**src/rtl/trap_ctrl.sv**
```systemverilog
// trap_ctrl: retire-stage trap/return sequencer.
// Picks the highest-priority synchronous exception, enabled M-mode interrupt
// or mret on a valid retiring instruction. It then computes the new
// mcause/mepc/mtval/mstatus, strobes the CSR exception-write port, and
// redirects fetch to the trap vector or to mepc.
// Ports:
//   clk_i, rst_i (async, active-low)
//   retire inputs : valid_i, pc_i, instr_i, exc_*_i, addr_i, mret_i
//   interrupts    : meip_i, mtip_i, mie_meie_i, mie_mtie_i
//   CSR state     : mstatus_q_i, mcause_q_i, mepc_q_i, mtval_q_i, target_i
//   CSR write     : we_exc_o, mcause_d_o, mepc_d_o, mtval_d_o, mstatus_d_o, aux_o
//   pipeline      : stall_o (combinational), flush_o, redirect_o, redirect_pc_o
module trap_ctrl #(
    parameter int unsigned XLEN     = 32,
    parameter bit          VECTORED = 1'b1
) (
    input  logic            clk_i,
    input  logic            rst_i,
    input  logic            valid_i,
    input  logic [XLEN-1:0] pc_i,
    input  logic [XLEN-1:0] instr_i,
    input  logic            exc_fetch_mis_i,
    input  logic            exc_illegal_i,
    input  logic            exc_ebreak_i,
    input  logic            exc_ecall_i,
    input  logic            exc_load_mis_i,
    input  logic            exc_store_mis_i,
    input  logic [XLEN-1:0] addr_i,
    input  logic            mret_i,
    input  logic            meip_i,
    input  logic            mtip_i,
    input  logic            mie_meie_i,
    input  logic            mie_mtie_i,
    input  logic [XLEN-1:0] mstatus_q_i,
    input  logic [XLEN-1:0] mcause_q_i,
    input  logic [XLEN-1:0] mepc_q_i,
    input  logic [XLEN-1:0] mtval_q_i,
    input  logic [XLEN-1:0] target_i,
    output logic            we_exc_o,
    output logic [XLEN-1:0] mcause_d_o,
    output logic [XLEN-1:0] mepc_d_o,
    output logic [XLEN-1:0] mtval_d_o,
    output logic [XLEN-1:0] mstatus_d_o,
    output logic            aux_o,
    output logic            stall_o,
    output logic            flush_o,
    output logic            redirect_o,
    output logic [XLEN-1:0] redirect_pc_o
);

    localparam logic [XLEN-1:0] CAUSE_MEI       = XLEN'(32'h8000_000B);
    localparam logic [XLEN-1:0] CAUSE_MTI       = XLEN'(32'h8000_0007);
    localparam logic [XLEN-1:0] CAUSE_FETCH_MIS = XLEN'(32'd0);
    localparam logic [XLEN-1:0] CAUSE_ILLEGAL   = XLEN'(32'd2);
    localparam logic [XLEN-1:0] CAUSE_EBREAK    = XLEN'(32'd3);
    localparam logic [XLEN-1:0] CAUSE_LOAD_MIS  = XLEN'(32'd4);
    localparam logic [XLEN-1:0] CAUSE_STORE_MIS = XLEN'(32'd6);
    localparam logic [XLEN-1:0] CAUSE_ECALL     = XLEN'(32'd11);

    typedef enum logic [1:0] {
        ST_IDLE     = 2'd0,
        ST_COMMIT   = 2'd1,
        ST_REDIRECT = 2'd2
    } state_t;

    state_t state_q, state_d;

    logic            is_mret_q;
    logic            is_int_q;

    logic            int_mei_c;
    logic            int_mti_c;
    logic            exc_any_c;
    logic            event_c;
    logic            accept_c;
    logic [XLEN-1:0] evt_cause_c;
    logic [XLEN-1:0] evt_tval_c;
    logic [XLEN-1:0] evt_epc_c;
    logic [XLEN-1:0] evt_mstatus_c;
    logic            evt_int_c;
    logic            evt_mret_c;
    logic [XLEN-1:0] trap_mstatus_c;
    logic [XLEN-1:0] mret_mstatus_c;
    logic [XLEN-1:0] redirect_pc_c;

    logic            we_exc_d;
    logic            flush_d;
    logic            redirect_d;
    logic            aux_d;

    // Interrupts count only when globally enabled by mstatus.MIE.
    assign int_mei_c = mstatus_q_i[3] & meip_i & mie_meie_i;
    assign int_mti_c = mstatus_q_i[3] & mtip_i & mie_mtie_i;
    assign exc_any_c = exc_fetch_mis_i | exc_illegal_i | exc_ebreak_i |
                       exc_ecall_i | exc_load_mis_i | exc_store_mis_i;
    assign event_c   = valid_i & (int_mei_c | int_mti_c | exc_any_c | mret_i);

    // mstatus images for trap entry and for mret.
    always_comb begin
        trap_mstatus_c        = mstatus_q_i;
        trap_mstatus_c[7]     = mstatus_q_i[3];
        trap_mstatus_c[3]     = 1'b0;
        trap_mstatus_c[12:11] = 2'b11;
        mret_mstatus_c        = mstatus_q_i;
        mret_mstatus_c[3]     = mstatus_q_i[7];
        mret_mstatus_c[7]     = 1'b1;
        mret_mstatus_c[12:11] = 2'b11;
    end

    // Priority encode the retiring event into cause/tval.
    always_comb begin
        evt_cause_c = '0;
        evt_tval_c  = '0;
        evt_int_c   = 1'b0;
        evt_mret_c  = 1'b0;
        if (int_mei_c) begin
            evt_cause_c = CAUSE_MEI;
            evt_int_c   = 1'b1;
        end else if (int_mti_c) begin
            evt_cause_c = CAUSE_MTI;
            evt_int_c   = 1'b1;
        end else if (exc_fetch_mis_i) begin
            evt_cause_c = CAUSE_FETCH_MIS;
            evt_tval_c  = addr_i;
        end else if (exc_illegal_i) begin
            evt_cause_c = CAUSE_ILLEGAL;
            evt_tval_c  = instr_i;
        end else if (exc_ebreak_i) begin
            evt_cause_c = CAUSE_EBREAK;
            evt_tval_c  = pc_i;
        end else if (exc_ecall_i) begin
            evt_cause_c = CAUSE_ECALL;
        end else if (exc_load_mis_i) begin
            evt_cause_c = CAUSE_LOAD_MIS;
            evt_tval_c  = addr_i;
        end else if (exc_store_mis_i) begin
            evt_cause_c = CAUSE_STORE_MIS;
            evt_tval_c  = addr_i;
        end else if (mret_i) begin
            evt_mret_c  = 1'b1;
        end
    end

    // mret rewrites only mstatus; other CSRs pass through unchanged.
    always_comb begin
        if (evt_mret_c) begin
            evt_cause_c_pass: begin end
            evt_epc_c     = mepc_q_i;
            evt_mstatus_c = mret_mstatus_c;
        end else begin
            evt_epc_c     = {pc_i[XLEN-1:2], 2'b00};
            evt_mstatus_c = trap_mstatus_c;
        end
    end

    // Redirect target, sampled while COMMIT presents mtvec or mepc on target_i.
    always_comb begin
        redirect_pc_c = {target_i[XLEN-1:2], 2'b00};
        if (is_mret_q) begin
            redirect_pc_c = target_i;
        end else if (VECTORED && is_int_q && (target_i[1:0] == 2'b01)) begin
            redirect_pc_c = {target_i[XLEN-1:2], 2'b00} + XLEN'({mcause_d_o[4:0], 2'b00});
        end
    end

    // State register.
    always_ff @(posedge clk_i or negedge rst_i) begin
        if (!rst_i) begin
            state_q <= ST_IDLE;
        end else begin
            state_q <= state_d;
        end
    end

    // Next state and next values of the registered control outputs.
    always_comb begin
        state_d    = state_q;
        accept_c   = 1'b0;
        we_exc_d   = 1'b0;
        flush_d    = 1'b0;
        redirect_d = 1'b0;
        aux_d      = 1'b0;
        case (state_q)
            ST_IDLE: begin
                if (event_c) begin
                    state_d  = ST_COMMIT;
                    accept_c = 1'b1;
                    we_exc_d = 1'b1;
                    flush_d  = 1'b1;
                    aux_d    = evt_mret_c;
                end
            end
            ST_COMMIT: begin
                state_d    = ST_REDIRECT;
                redirect_d = 1'b1;
                flush_d    = 1'b1;
                aux_d      = is_mret_q;
            end
            ST_REDIRECT: begin
                state_d = ST_IDLE;
            end
            default: begin
                state_d = ST_IDLE;
            end
        endcase
    end

    // Stall rises in the accept cycle itself; reset gates the combinational path.
    assign stall_o = rst_i & (accept_c | (state_q != ST_IDLE));

    // Registered outputs and event latches.
    always_ff @(posedge clk_i or negedge rst_i) begin
        if (!rst_i) begin
            we_exc_o      <= 1'b0;
            flush_o       <= 1'b0;
            redirect_o    <= 1'b0;
            aux_o         <= 1'b0;
            mcause_d_o    <= '0;
            mepc_d_o      <= '0;
            mtval_d_o     <= '0;
            mstatus_d_o   <= '0;
            redirect_pc_o <= '0;
            is_mret_q     <= 1'b0;
            is_int_q      <= 1'b0;
        end else begin
            we_exc_o   <= we_exc_d;
            flush_o    <= flush_d;
            redirect_o <= redirect_d;
            aux_o      <= aux_d;
            if (accept_c) begin
                mcause_d_o  <= evt_mret_c ? mcause_q_i : evt_cause_c;
                mepc_d_o    <= evt_epc_c;
                mtval_d_o   <= evt_mret_c ? mtval_q_i : evt_tval_c;
                mstatus_d_o <= evt_mstatus_c;
                is_mret_q   <= evt_mret_c;
                is_int_q    <= evt_int_c;
            end
            if (state_q == ST_COMMIT) begin
                redirect_pc_o <= redirect_pc_c;
            end
        end
    end

endmodule

```
**config.mk**
```make
export PLATFORM = ihp-sg13g2
export DESIGN_NAME = trap_ctrl
export DESIGN_NICKNAME = d
export VERILOG_FILES = /design/src/rtl/trap_ctrl.sv
export SDC_FILE = /design/constraint.sdc
export NUM_CORES = 1
export LEC_CHECK = 0
export BUFFER_PORTS_ARGS = -buffer_cell sg13g2_buf_2
export CORE_MARGIN = 22
export CORE_UTILIZATION = 50
export CTS_BUF_LIST = sg13g2_buf_8
export DETAILED_ROUTE_END_ITERATION = 16
export HOLD_SLACK_MARGIN = 0.02
export PLACE_DENSITY = 0.92
export SLEW_MARGIN = 5
export SYNTH_ARGS = -nofsm -noshare
export SYNTH_HDL_FRONTEND = slang
export SYNTH_SLANG_ARGS = --single-unit
```
**constraint.sdc**
```tcl
create_clock -name clk_i -period 1.63 [get_ports clk_i]
set_clock_uncertainty 0.1 [all_clocks]
set_input_delay 0.163 -clock clk_i [delete_from_list [all_inputs] [get_ports clk_i]]
set_output_delay 0.163 -clock clk_i [all_outputs]
set_load 0.02 [all_outputs]
```
Word level (Yosys, flattened, before mapping) --
Cells that the tools add are included.
Word-level totals: register bits 168, bits of input ports 270
Operators by class: bitwise logic cells 15, reduce and logical (&&, ||, !) cells 3, multiplexer cells 41, add/subtract/negate cells 1, equality and inequality tests 3
Operators by type and width (count):
- $mux 32 | 15
- $add 32x7->32 | 1
- $mux 4 | 4
- $mux 1 | 15
- $or 1x1->1 | 9
- $mux 8 | 1
- $and 1x1->1 | 6
- $mux 3 | 2
- $eq 2x1->1 const B | 2
- $pmux 1 s2 | 2
- $pmux 2 s2 | 1
- $logic_not 2->1 | 1
- $mux 2 | 1
- $ne 2x2->1 const B | 1
- $reduce_bool 2->1 | 1
- $logic_and 1x1->1 | 1

Longest topological paths before layout --
Gate-level depths: netlist of the first run.
depth in word-level cells 12, depth in mapped cells 9, depth with buffers taken out 6

Worst setup path after synthesis of the first run --
No wires, ideal clock.
path type input-to-reg, start point input port target_i[7], end point register redirect_pc_o[31], required time 1411 ps, setup time 119 ps, buffers on the path 2, data arrival time 1101 ps, stages on the path 8, setup slack 310 ps, cell sequence buf_8 > and4_1 > and3_1 > buf_4 > and4_1 > nand4_1 > or4_1 > nand3_1
Between the ends: word-level cells in the longest chain between the ends 3
Ends and longest elaborated chain:
- from (decl) | RTL line 38 | input logic [XLEN-1:0] target_i,
- $add 32x7->32 | RTL line 162 | redirect_pc_c = {target_i[XLEN-1:2], 2'b00} + XLEN'({mcause_d_o[4:0], 2'b00});
- $mux 32 | RTL line 161 | end else if (VECTORED && is_int_q && (target_i[1:0] == 2'b01)) begin
- $mux 32 | RTL line 159 | if (is_mret_q) begin
- to (signal assigned) | RTL line 239 | redirect_pc_o <= redirect_pc_c;
- to (decl) | RTL line 48 | output logic [XLEN-1:0] redirect_pc_o
No other way between the ends. A chain may end at the register's enable or synchronous reset.

Worst setup path after layout of the first run --
start point input port exc_ebreak_i, end point register mtval_d_o[19]
Between the ends: word-level cells in the longest chain between the ends 9
Ends and longest elaborated chain:
- from (decl) | RTL line 24 | input logic exc_ebreak_i,
- $or 1x1->1 (2 in a row) | RTL line 94 | assign exc_any_c = exc_fetch_mis_i | exc_illegal_i | exc_ebreak_i |
- $or 1x1->1 (2 in a row) | RTL line 95 | exc_ecall_i | exc_load_mis_i | exc_store_mis_i;
- $or 1x1->1 (2 in a row) | RTL line 96 | assign event_c = valid_i & (int_mei_c | int_mti_c | exc_any_c | mret_i);
- $and 1x1->1 | RTL line 96
- $mux 1 | RTL line 185 | if (event_c) begin
- $mux 1 | RTL line 183 | case (state_q)
- to (signal assigned) | RTL line 233 | mtval_d_o <= evt_mret_c ? mtval_q_i : evt_tval_c;
- to (decl) | RTL line 42 | output logic [XLEN-1:0] mtval_d_o,
Several ways; a longest one is shown, not always the timed one.

==> flow_metrics.py, run 1 <==
metrics = {
    "grt": {
        "grt_max_degree": 17,
        "overflow": 0,
        "antenna_found_initial": 0,
        "grt_pass1_wl_um": 84000,
        "track_usage_pct": 15.8,
        "grt_pass1_vias": 10200,
    },
    "floorplanning": {
        "nWellTaps": 0,
        "die_x_um": 220,
        "row_count": 46,
        "core-area_um2": 30500,
        "io_pins": 435,
        "dieArea_um2": 48400,
        "die_h_um": 220,
        "start_util_pct": 50.6,
    },
    "pwr": {
        "p_leak_nw": 703,
        "p_per_area_nw_per_um2": 590,
        "worst_ir_drop_vdd_v": 0.0102,
    },
    "timing": {
        "drv_slew": 0,
        "tightest_slew_ns": 0.469,
        "whs_ns": 0.0369,
        "drv_fanout": 1,
        "slew_headroom_pct": 81.3,
        "post-route-period-util_pct": 98.1,
        "max_freq_mhz": 626,
        "worst_slack_ns": 0.0317,
        "rsz0062_at_grt": "false",
        "min_period_ns": 1.60,
        "report.final.hold_viol_count": 0,
        "tns_ns": 0,
        "finalSetupViolations": 0,
    },
    "placed_design": {
        "pre_cts_slack_ns": 0.0223,
        "place_hpwl_um": 39100,
        "port_buffers": 432,
        "place_area_um2": 20100,
        "gp_congestion": 0.662,
    },
    "synth": {
        "synth_mux_area_share_pct": 10.6,
        "syn_avg_cell_area_um2": 17.6,
        "synth_compound_area_share_pct": 13.7,
        "synth_ff_type": "dfrbpq_1",
        "synthCells": 881,
        "synth_xor_area_share_pct": 1.50,
        "yosysTopAreaCellShare_pct": 52.9,
        "netlist_area_um2": 15500,
        "synth_cell_types": 31,
        "syn_nets": 1151,
        "synth_area_leaders": "dfrbpq_1 (53%), mux2_1 (11%), a21oi_1 (6.7%)",
        "synth_warnings": 1,
        "ys_seq_area_share_pct": 52.9,
        "synth_comb_area_leader": "simple AND/OR/NAND/NOR gates",
        "synth_area_leader_cell": "dfrbpq_1",
        "synth-simple-area-share_pct": 15.6,
        "ys_seq_elements": 167,
    },
    "finish": {
        "drive_gt1_share_pct": 34.3,
        "nFillCells": 1069,
        "final_cell_area_um2": 23400,
        "synthToLayoutAreaGrowth_pct": 51.0,
        "nets": 1832,
        "multiInputGateArea_um2": 6390,
        "register_area_um2": 8180,
        "diodes": 0,
    },
    "detailed_routing": {
        "antenna_violating_nets_post_route": 0,
        "route.layer.metal2.wl_um": 27000,
        "wl_metal4_um": 6910,
        "vias_per_cell": 6.72,
        "vias": 10500,
        "wl_metal3_um": 24600,
        "drt_iter0_markers": 1082,
        "totalWireLength_um": 58700,
        "topRoutingLayerUsed": "Metal5",
        "drt_first_pass_iters": 5,
        "drc": 0,
        "wl_per_cell_um": 37.4,
    },
    "clock_tree": {
        "worstSkewPairLatency_ns": 0.31,
        "root_buffer": "buf_8",
        "clock_path_buffers": 3,
        "cts-buffers-inserted": 49,
        "h-tree-depth": 5,
        "cts_tree": "done",
        "cts.sinks": 167,
        "path_clk_slew_ns": 0.03,
    },
    "critical_path": {
        "critPathKind": "in2reg",
        "worstPathArrival_ns": 1.69,
        "path_cells": "buf_2, nor3_1, a21o_1, buf_8, nand2_1, a21oi_1, a21oi_1, dlygate4sd3_1, a21oi_1",
        "crit_path_start_kind": "primary input",
        "critPathMaxFanout": 8,
        "path_delay_family": "buffers and inverters",
        "max_stage_delay_ns": 0.40,
        "slowest_stage": "dlygate4sd3_1",
        "cp_num_buf_inv": 3,
        "critPathCaptureType": "flop",
        "cpMostUsedCell": "a21oi_1",
        "required_ns": 1.72,
    },
    "run": {
        "drv_cap": 0,
    },
    "outcome": {
        "status": "finished with violations",
        "violations": "max-fanout violations",
    },
    "min_path": {
        "hold_class": "in2reg",
    },
}
-- power breakdown --
group,switching [mW],total (mW),internal [mW]
sequential,0.403,7.09,6.69
combinational,1.80,3.18,1.38
clock,1.31,3.53,2.21
-- synth_stat cells (11+ instances only) --
cell        n
nor2_1     49
o21ai_1    67
nand3_1    64
a22oi_1    36
buf_1      36
xnor2_1    12
or4_1      15
mux2_1     90
buf_4      12
buf_2      23
nand4_1    11
nand2_1    77
dfrbpq_1  167
a21oi_1   115
inv_1      42
and2_1     21
-- state kept, by name (all words and copies together) (netlist names) --
register / cells
mcause_d_o: 32
flush_o: 1
redirect_o: 1
is_int_q: 1
mtval_d_o: 32
we_exc_o: 1
redirect_pc_o: 32
aux_o: 1
mepc_d_o: 32
state_q: 2
is_mret_q: 1
mstatus_d_o: 31
-- metrics by stage --
step | instances | utilization [%] | power, mW
3_5_place_dp | 1382 | 65.7 | 9.86
3_3_place_gp | 1382 | 65.7 | 9.74
6_report | 1567 | 76.5 | 13.8
4_1_cts | 1566 | 76.4 | 13.5
5_1_grt | 1567 | 76.5 | 14.2
2_1_floorplan | 881 | - | 8.39
-- cells by family after synthesis --
| family | Yosys count |
|---|---|
| flops | 167 |
| compound gates | 224 |
| simple gates | 270 |
| buf+inv | 114 |
| mux | 90 |
| xor+xnor | 16 |
-- final cells by class --
cell class | instances | share of cell area (%)
Sequential cell | 167 | 35.0
Timing Repair Buffer | 702 | 31.5
Clock buffer | 49 | 4.95
Inverter | 42 | 0.979
Clock inverter | 7 | 0.163
Multi-Input combinational cell | 600 | 27.4
-- cell usage in the layout (no fill, tap or decap), types with 63 or more instances in the layout --
cell type      count
a21oi_1          115
dfrbpq_1         167
nand2_1           77
buf_1             90
nand3_1           64
buf_2            465
dlygate4sd3_1    128
o21ai_1           67
buf_8             63
mux2_1            90
-- tightest hold or removal path: cells and delay by family --
family | cells | cell delay, ns
compound gates | 1 | 0.06
xor+xnor | 1 | 0.10
buf+inv | 1 | 0.09
-- what timing repair did --
action | CTS | global route
endpoints found under the setup margin | 0 | 12
hold buffers | 128 | 0
setup buffers | 0 | 1
hold endpoints to repair | 126 | 0
gates resized for setup | 0 | 3
-- final timing paths --
kind                                              startpoint                            end  slack, ns  depth (start not counted)
worst max-delay path                            exc_ebreak_i      mtval_d_o[19]$_DFFE_PN0P_       0.03                          9
worst min-delay path                             target_i[7]   redirect_pc_o[7]$_DFFE_PN0P_       0.04                          3
worst max register to register     mcause_d_o[1]$_DFFE_PN0P_  redirect_pc_o[30]$_DFFE_PN0P_       0.10                          8
worst min register to register  redirect_pc_o[9]$_DFFE_PN0P_   redirect_pc_o[9]$_DFFE_PN0P_       0.18                          2
max in group asynchronous                              rst_i       mepc_d_o[15]$_DFFE_PN0P_       0.45                          5
min in group asynchronous                              rst_i     mstatus_d_o[7]$_DFFE_PN0P_       0.39                          2
-- routing by layer --
layer | up-vias | GRT usage (%)
Metal1 | 4599 | -
Metal2 | 4973 | 39.0
Metal3 | 907 | 23.1
Metal4 | 47 | 3.50
Metal5 | - | 0
No activity file was read; power rests on OpenSTA's default activity.
==> run 2, diff against run 1 <==
Settings changed: BUFFER_PORTS_ARGS -buffer_cell sg13g2_buf_2 to -buffer_cell sg13g2_buf_1, CAP_MARGIN set to 20, CELL_PAD_IN_SITES_DETAIL_PLACEMENT set to 1, CELL_PAD_IN_SITES_GLOBAL_PLACEMENT set to 1, CORE_UTILIZATION 50 to 38.
==> run 2 against run 1 <==
Against the previous run: clock power is 1% higher; cell count unchanged; count of clock-buffer cells in the layout unchanged; first-iteration DRC count down 17%; hold slack better by 0.0077 ns; design area fell by 3.2%; critical path depth shrank 1; global-route usage down 2.2 points; critical endpoint is now redirect_pc_o[31]$_DFFE_PN0P_; the run ends with max-fanout violations, negative setup slack unresolved; register-to-register slack improved by 0.07 ns; setup slack got worse by 0.036 ns; die area increased by 25%; largest power group unchanged; maximum frequency down 2.2%.
==> flow_metrics.py, run 2 (synthesized netlist as in run 1, its figures left out) <==
metrics = {
    "finish": {
        "mostFrequentLayoutCell": "buf_1",
        "drive_gt1_share_pct": 7.53,
        "final_util_pct": 56.0,
        "diodes": 0,
        "final_cells": 1567,
        "synthToLayoutAreaGrowth_pct": 46.2,
        "mostFrequentLayoutCells": "buf_1 (532), dfrbpq_1 (167), a21oi_1 (115)",
        "nets": 1832,
    },
    "pwr": {
        "p_leak_nw": 1110,
        "p_comb_share_pct": 21.9,
        "worst_ir_drop_vdd_v": 0.0114,
        "p_per_area_nw_per_um2": 604,
        "intPower_mw": 10.1,
        "power_frac_seq_pct": 51.9,
        "p_clk_share_pct": 26.1,
        "p_switching_mw": 3.60,
        "p_sw_share_pct": 26.3,
    },
    "floorplanning": {
        "dieArea_um2": 60400,
        "start_util_pct": 38.3,
        "nWellTaps": 0,
        "core-area_um2": 40400,
        "row_count": 53,
        "die_x_um": 246,
        "io_pins": 435,
        "die_h_um": 246,
    },
    "run": {
        "drv_cap": 0,
    },
    "placed_design": {
        "pre_cts_slack_ns": -0.0736,
        "place_hpwl_um": 43900,
        "gp_congestion": 0.657,
        "port_buffers": 432,
        "dp.cells": 1405,
    },
    "grt": {
        "grt_max_degree": 17,
        "antenna_found_initial": 0,
        "overflow": 0,
        "grt_pass1_wl_um": 91400,
        "grt_pass1_vias": 10500,
        "track_usage_pct": 13.6,
    },
    "critical_path": {
        "reg2reg_from": "is_mret_q$_DFFE_PN0P_",
        "startpoint": "target_i[10]",
        "critPathCaptureType": "flop",
        "critPathKind": "in2reg",
        "crit_path_start_kind": "primary input",
        "worstPathArrival_ns": 1.70,
        "required_ns": 1.70,
        "critPathMaxFanout": 5,
    },
    "timing": {
        "tightest_slew_ns": 0.366,
        "max_freq_mhz": 612,
        "min_period_ns": 1.63,
        "worst_slack_ns": -0.00409,
        "rsz0062_at_grt": "false",
        "drv_slew": 0,
        "post-route-period-util_pct": 100,
        "tns_ns": -0.00409,
        "slew_headroom_pct": 85.4,
        "drv_fanout": 1,
        "finalSetupViolations": 1,
        "report.final.hold_viol_count": 0,
    },
    "clock_tree": {
        "cts.sinks": 167,
        "clock_path_buffers": 3,
        "path_clk_slew_ns": 0.03,
        "root_buffer": "buf_8",
        "worstSkewPairLatency_ns": 0.30,
        "cts-buffers-inserted": 49,
        "h-tree-depth": 5,
        "cts_tree": "done",
    },
    "detailed_routing": {
        "antenna_violating_nets_post_route": 0,
        "vias_per_cell": 6.61,
        "drt_first_pass_iters": 5,
        "vias": 10400,
        "totalWireLength_um": 64800,
        "wl_per_cell_um": 41.4,
        "drt_iter0_markers": 900,
        "drc": 0,
    },
    "outcome": {
        "status": "finished with violations",
        "violations": "max-fanout violations, negative setup slack",
    },
    "min_path": {
        "hold_path.startpoint": "target_i[9]",
        "hold_class": "in2reg",
    },
}
==> run 2: cell count changes in the layout (fill, tap and decap cells not counted), sizes merged <==
cell,previous run,this run
dlygate4sd3,128,106
buf,623,645
==> run 2: cell type report <==
cell class	instances	area (um2)
clock buffer	49	1160
sequential	167	8180
fill	2722	17800
multi-input combinational	600	6400
inverter	42	229
clock inverter	7	38.1
timing repair buffer	702	6620
==> run 2: through the flow <==
step	area, um2	hold WS [ns]	power, mW
after floorplan	15500	0.153	8.39
after global placement	19700	0.171	9.60
after detailed placement	19700	0.187	9.75
after CTS	22600	0.0201	13.4
after global routing	22600	0.0141	14.1
final	22600	0.0445	13.7
==> run 2: what timing repair did <==
action,in CTS,in global routing
setup buffers,0,0
hold buffers,102,4
gates resized for setup,0,3
endpoints found under the setup margin,0,10
endpoints found under the hold margin,102,4
==> run 2: critical path, stage by stage <==
cell and delay (ns):
dlygate4sd3_1 0.37, buf_1 0.11, and4_1 0.21, and3_1 0.19
and4_1 0.19, nand4_1 0.20, o21ai_1 0.15, nand3_1 0.12
==> run 2: final timing paths <==
kind                                                 end  slack, ns  cells past startpoint
setup / recovery           redirect_pc_o[31]$_DFFE_PN0P_     -0.004                      8
hold / removal              redirect_pc_o[9]$_DFFE_PN0P_       0.04                      3
setup reg to reg           redirect_pc_o[17]$_DFFE_PN0P_       0.17                      8
hold reg to reg            redirect_pc_o[17]$_DFFE_PN0P_       0.19                      2
max in group asynchronous      mtval_d_o[27]$_DFFE_PN0P_       0.65                      5
min in group asynchronous      mcause_d_o[0]$_DFFE_PN0P_       0.13                      1
==> run 2: metal layers <==
layer	GRT usage (%)	vias up	wire length [um]
Metal5	0	-	46
Metal4	2.09	5	5680
Metal3	19.7	624	26300
Metal2	34.7	5126	32800
Metal1	-	4606	-
==> run 2: power by group through the flow <==
stage          Sequential, mW  Clock, mW  Combinational, mW
3_5_place_dp             7.07          0               2.69
2_1_floorplan            7.49          0              0.898
4_1_cts                  7.04       3.53               2.85
3_3_place_gp             7.03          0               2.57
6_report                 7.10       3.57               3.00
5_1_grt                  7.16       3.79               3.19
==> run 3, diff against run 2 <==
Settings changed: CORE_UTILIZATION 38 to 41, PLACE_DENSITY 0.92 to 0.95.
Clock period 1.63 ns to 1.9 ns, I/O delays scaled along.
==> run 3 against run 2 <==
Against the previous run: the flow finishes with violations (max-fanout violations); global-route usage grew 1.0 points; cell count fell by 2.6%; setup slack better by 0.13 ns; non-clock buffer count decreased by 41; wire length up 4.8%; combinational power shrank 16%; total power shrank 14%; design area down 3.6%; sequential power shrank 14%; largest cell class unchanged; largest power group unchanged; highest routed layer unchanged.
==> flow_metrics.py, run 3 (synthesized netlist as in run 1, its figures left out) <==
metrics = {
    "critical_path": {
        "crit_path_start_kind": "primary input",
        "endpoint": "redirect_pc_o[15]$_DFFE_PN0P_",
        "reg2reg_from": "mcause_d_o[1]$_DFFE_PN0P_",
        "critPathCaptureType": "flop",
        "r2r_end": "redirect_pc_o[15]$_DFFE_PN0P_",
        "critPathMaxFanout": 8,
        "startpoint": "target_i[1]",
        "worstPathArrival_ns": 1.81,
        "critPathKind": "in2reg",
        "reg2reg_depth": 7,
        "reg2reg_setup_slack_ns": 0.20,
        "required_ns": 1.94,
    },
    "finish": {
        "register_area_um2": 8180,
        "mostFrequentLayoutCells": "buf_1 (549), dfrbpq_1 (167), a21oi_1 (115)",
        "nets": 1791,
        "drive_gt1_share_pct": 5.11,
        "final_util_pct": 58.3,
        "multiInputGateArea_um2": 6400,
        "nFillCells": 2528,
        "mostFrequentLayoutCell": "buf_1",
        "synthToLayoutAreaGrowth_pct": 40.9,
        "diodes": 0,
    },
    "grt": {
        "grt_max_degree": 17,
        "overflow": 0,
        "grt_pass1_wl_um": 91900,
        "grt_pass1_vias": 10300,
        "antenna_found_initial": 0,
        "track_usage_pct": 14.7,
    },
    "floorplanning": {
        "core-area_um2": 37400,
        "die_h_um": 238,
        "io_pins": 435,
        "row_count": 51,
        "die_x_um": 238,
        "nWellTaps": 0,
        "start_util_pct": 41.4,
        "dieArea_um2": 56800,
    },
    "timing": {
        "post-route-period-util_pct": 93.2,
        "finalSetupViolations": 0,
        "tightest_slew_ns": 0.348,
        "max_freq_mhz": 565,
        "min_period_ns": 1.77,
        "tns_ns": 0,
        "slew_headroom_pct": 86.1,
        "drv_fanout": 1,
        "report.final.hold_viol_count": 0,
        "rsz0062_at_grt": "false",
        "drv_slew": 0,
    },
    "detailed_routing": {
        "wl_per_cell_um": 44.5,
        "vias": 10500,
        "route.layer.metal2.wl_um": 33700,
        "drt_iter0_markers": 1006,
        "wl_metal4_um": 6920,
        "totalWireLength_um": 67900,
        "wl_metal3_um": 27100,
        "drc": 0,
        "antenna_violating_nets_post_route": 0,
        "drt_first_pass_iters": 5,
        "vias_per_cell": 6.87,
    },
    "clock_tree": {
        "cts_setup_buffers": 0,
        "h-tree-depth": 5,
        "worstSkewPairLatency_ns": 0.31,
        "cts_tree": "done",
        "clock_path_buffers": 3,
        "path_clk_slew_ns": 0.03,
        "cts-buffers-inserted": 49,
        "cts.sinks": 167,
        "root_buffer": "buf_8",
    },
    "min_path": {
        "hold_class": "in2reg",
        "hold_path.startpoint": "target_i[10]",
    },
    "run": {
        "drv_cap": 0,
    },
    "outcome": {
        "violations": "max-fanout violations",
        "status": "finished with violations",
    },
    "pwr": {
        "worst_ir_drop_vdd_v": 0.00934,
        "p_leak_nw": 951,
        "p_per_area_nw_per_um2": 540,
    },
    "placed_design": {
        "gp_congestion": 0.662,
        "port_buffers": 432,
        "place_hpwl_um": 44500,
    },
}
-- run 3: cell count changes in the layout (fill, tap and decap cells not counted), sizes merged --
cell,previous run,this run
dlygate4sd3,106,87
buf,645,623
-- run 3: final cells by class --
type / instances / share of cell area [%]
inverter: 42 / 1.05
multi-input combinational: 600 / 29.4
sequential: 167 / 37.5
clock buffer: 49 / 5.30
timing repair buffer: 661 / 26.6
clock inverter: 7 / 0.175
-- run 3: worst min-delay path by stage --
stage | endpoint | depth (start not counted)
3_3_place_gp | redirect_pc_o[28]$_DFFE_PN0P_ | 2
4_1_cts | mstatus_d_o[21]$_DFFE_PN0P_ | 2
5_1_grt | mcause_d_o[0]$_DFFE_PN0P_ | 3
6_report | redirect_pc_o[10]$_DFFE_PN0P_ | 3
2_1_floorplan | state_q[0]$_DFFE_PN0P_ | 1
3_5_place_dp | redirect_pc_o[13]$_DFFE_PN0P_ | 2
-- run 3: critical path, cell delays in order --
cell	delay, ns
dlygate4sd3_1	0.38
buf_1	0.08
nand2b_1	0.21
nor4_2	0.21
buf_1	0.22
nand4_1	0.19
o21ai_1	0.12
nand3_1	0.20
-- run 3: where the power goes --
group	switching, mW	internal, mW	total (mW)
clock network	1.23	1.90	3.13
logic	1.62	0.907	2.53
registers	0.380	5.74	6.12
total	3.23	8.55	11.8
-- run 3: metal layers --
layer / global-route usage, % / vias up / share of wire [%]
Metal5: 0.0722 / - / 0.24
Metal3: 20.5 / 743 / 40
Metal1: - / 4522 / -
Metal2: 38.0 / 5191 / 50
Metal4: 2.32 / 26 / 10
-- run 3: what timing repair did --
item                                    4_1_cts  5_1_grt
hold endpoints to repair                     84        3
resized for setup                             0        1
hold buffers                                 84        3
endpoints found under the setup margin        0        1
-- run 3: through the flow --
step	cell area, um2	std cells	total power [mW]	hold slack [ns]	setup slack (ns)
6_report	21800	1526	11.8	0.0446	0.129
4_1_cts	21700	1523	11.5	0.0212	0.131
3_5_place_dp	19200	1383	8.30	0.179	0.0217
5_1_grt	21800	1526	12.1	0.0245	0.0697
2_1_floorplan	15500	881	7.20	0.180	0.553
3_3_place_gp	19200	1381	8.15	0.171	0.171
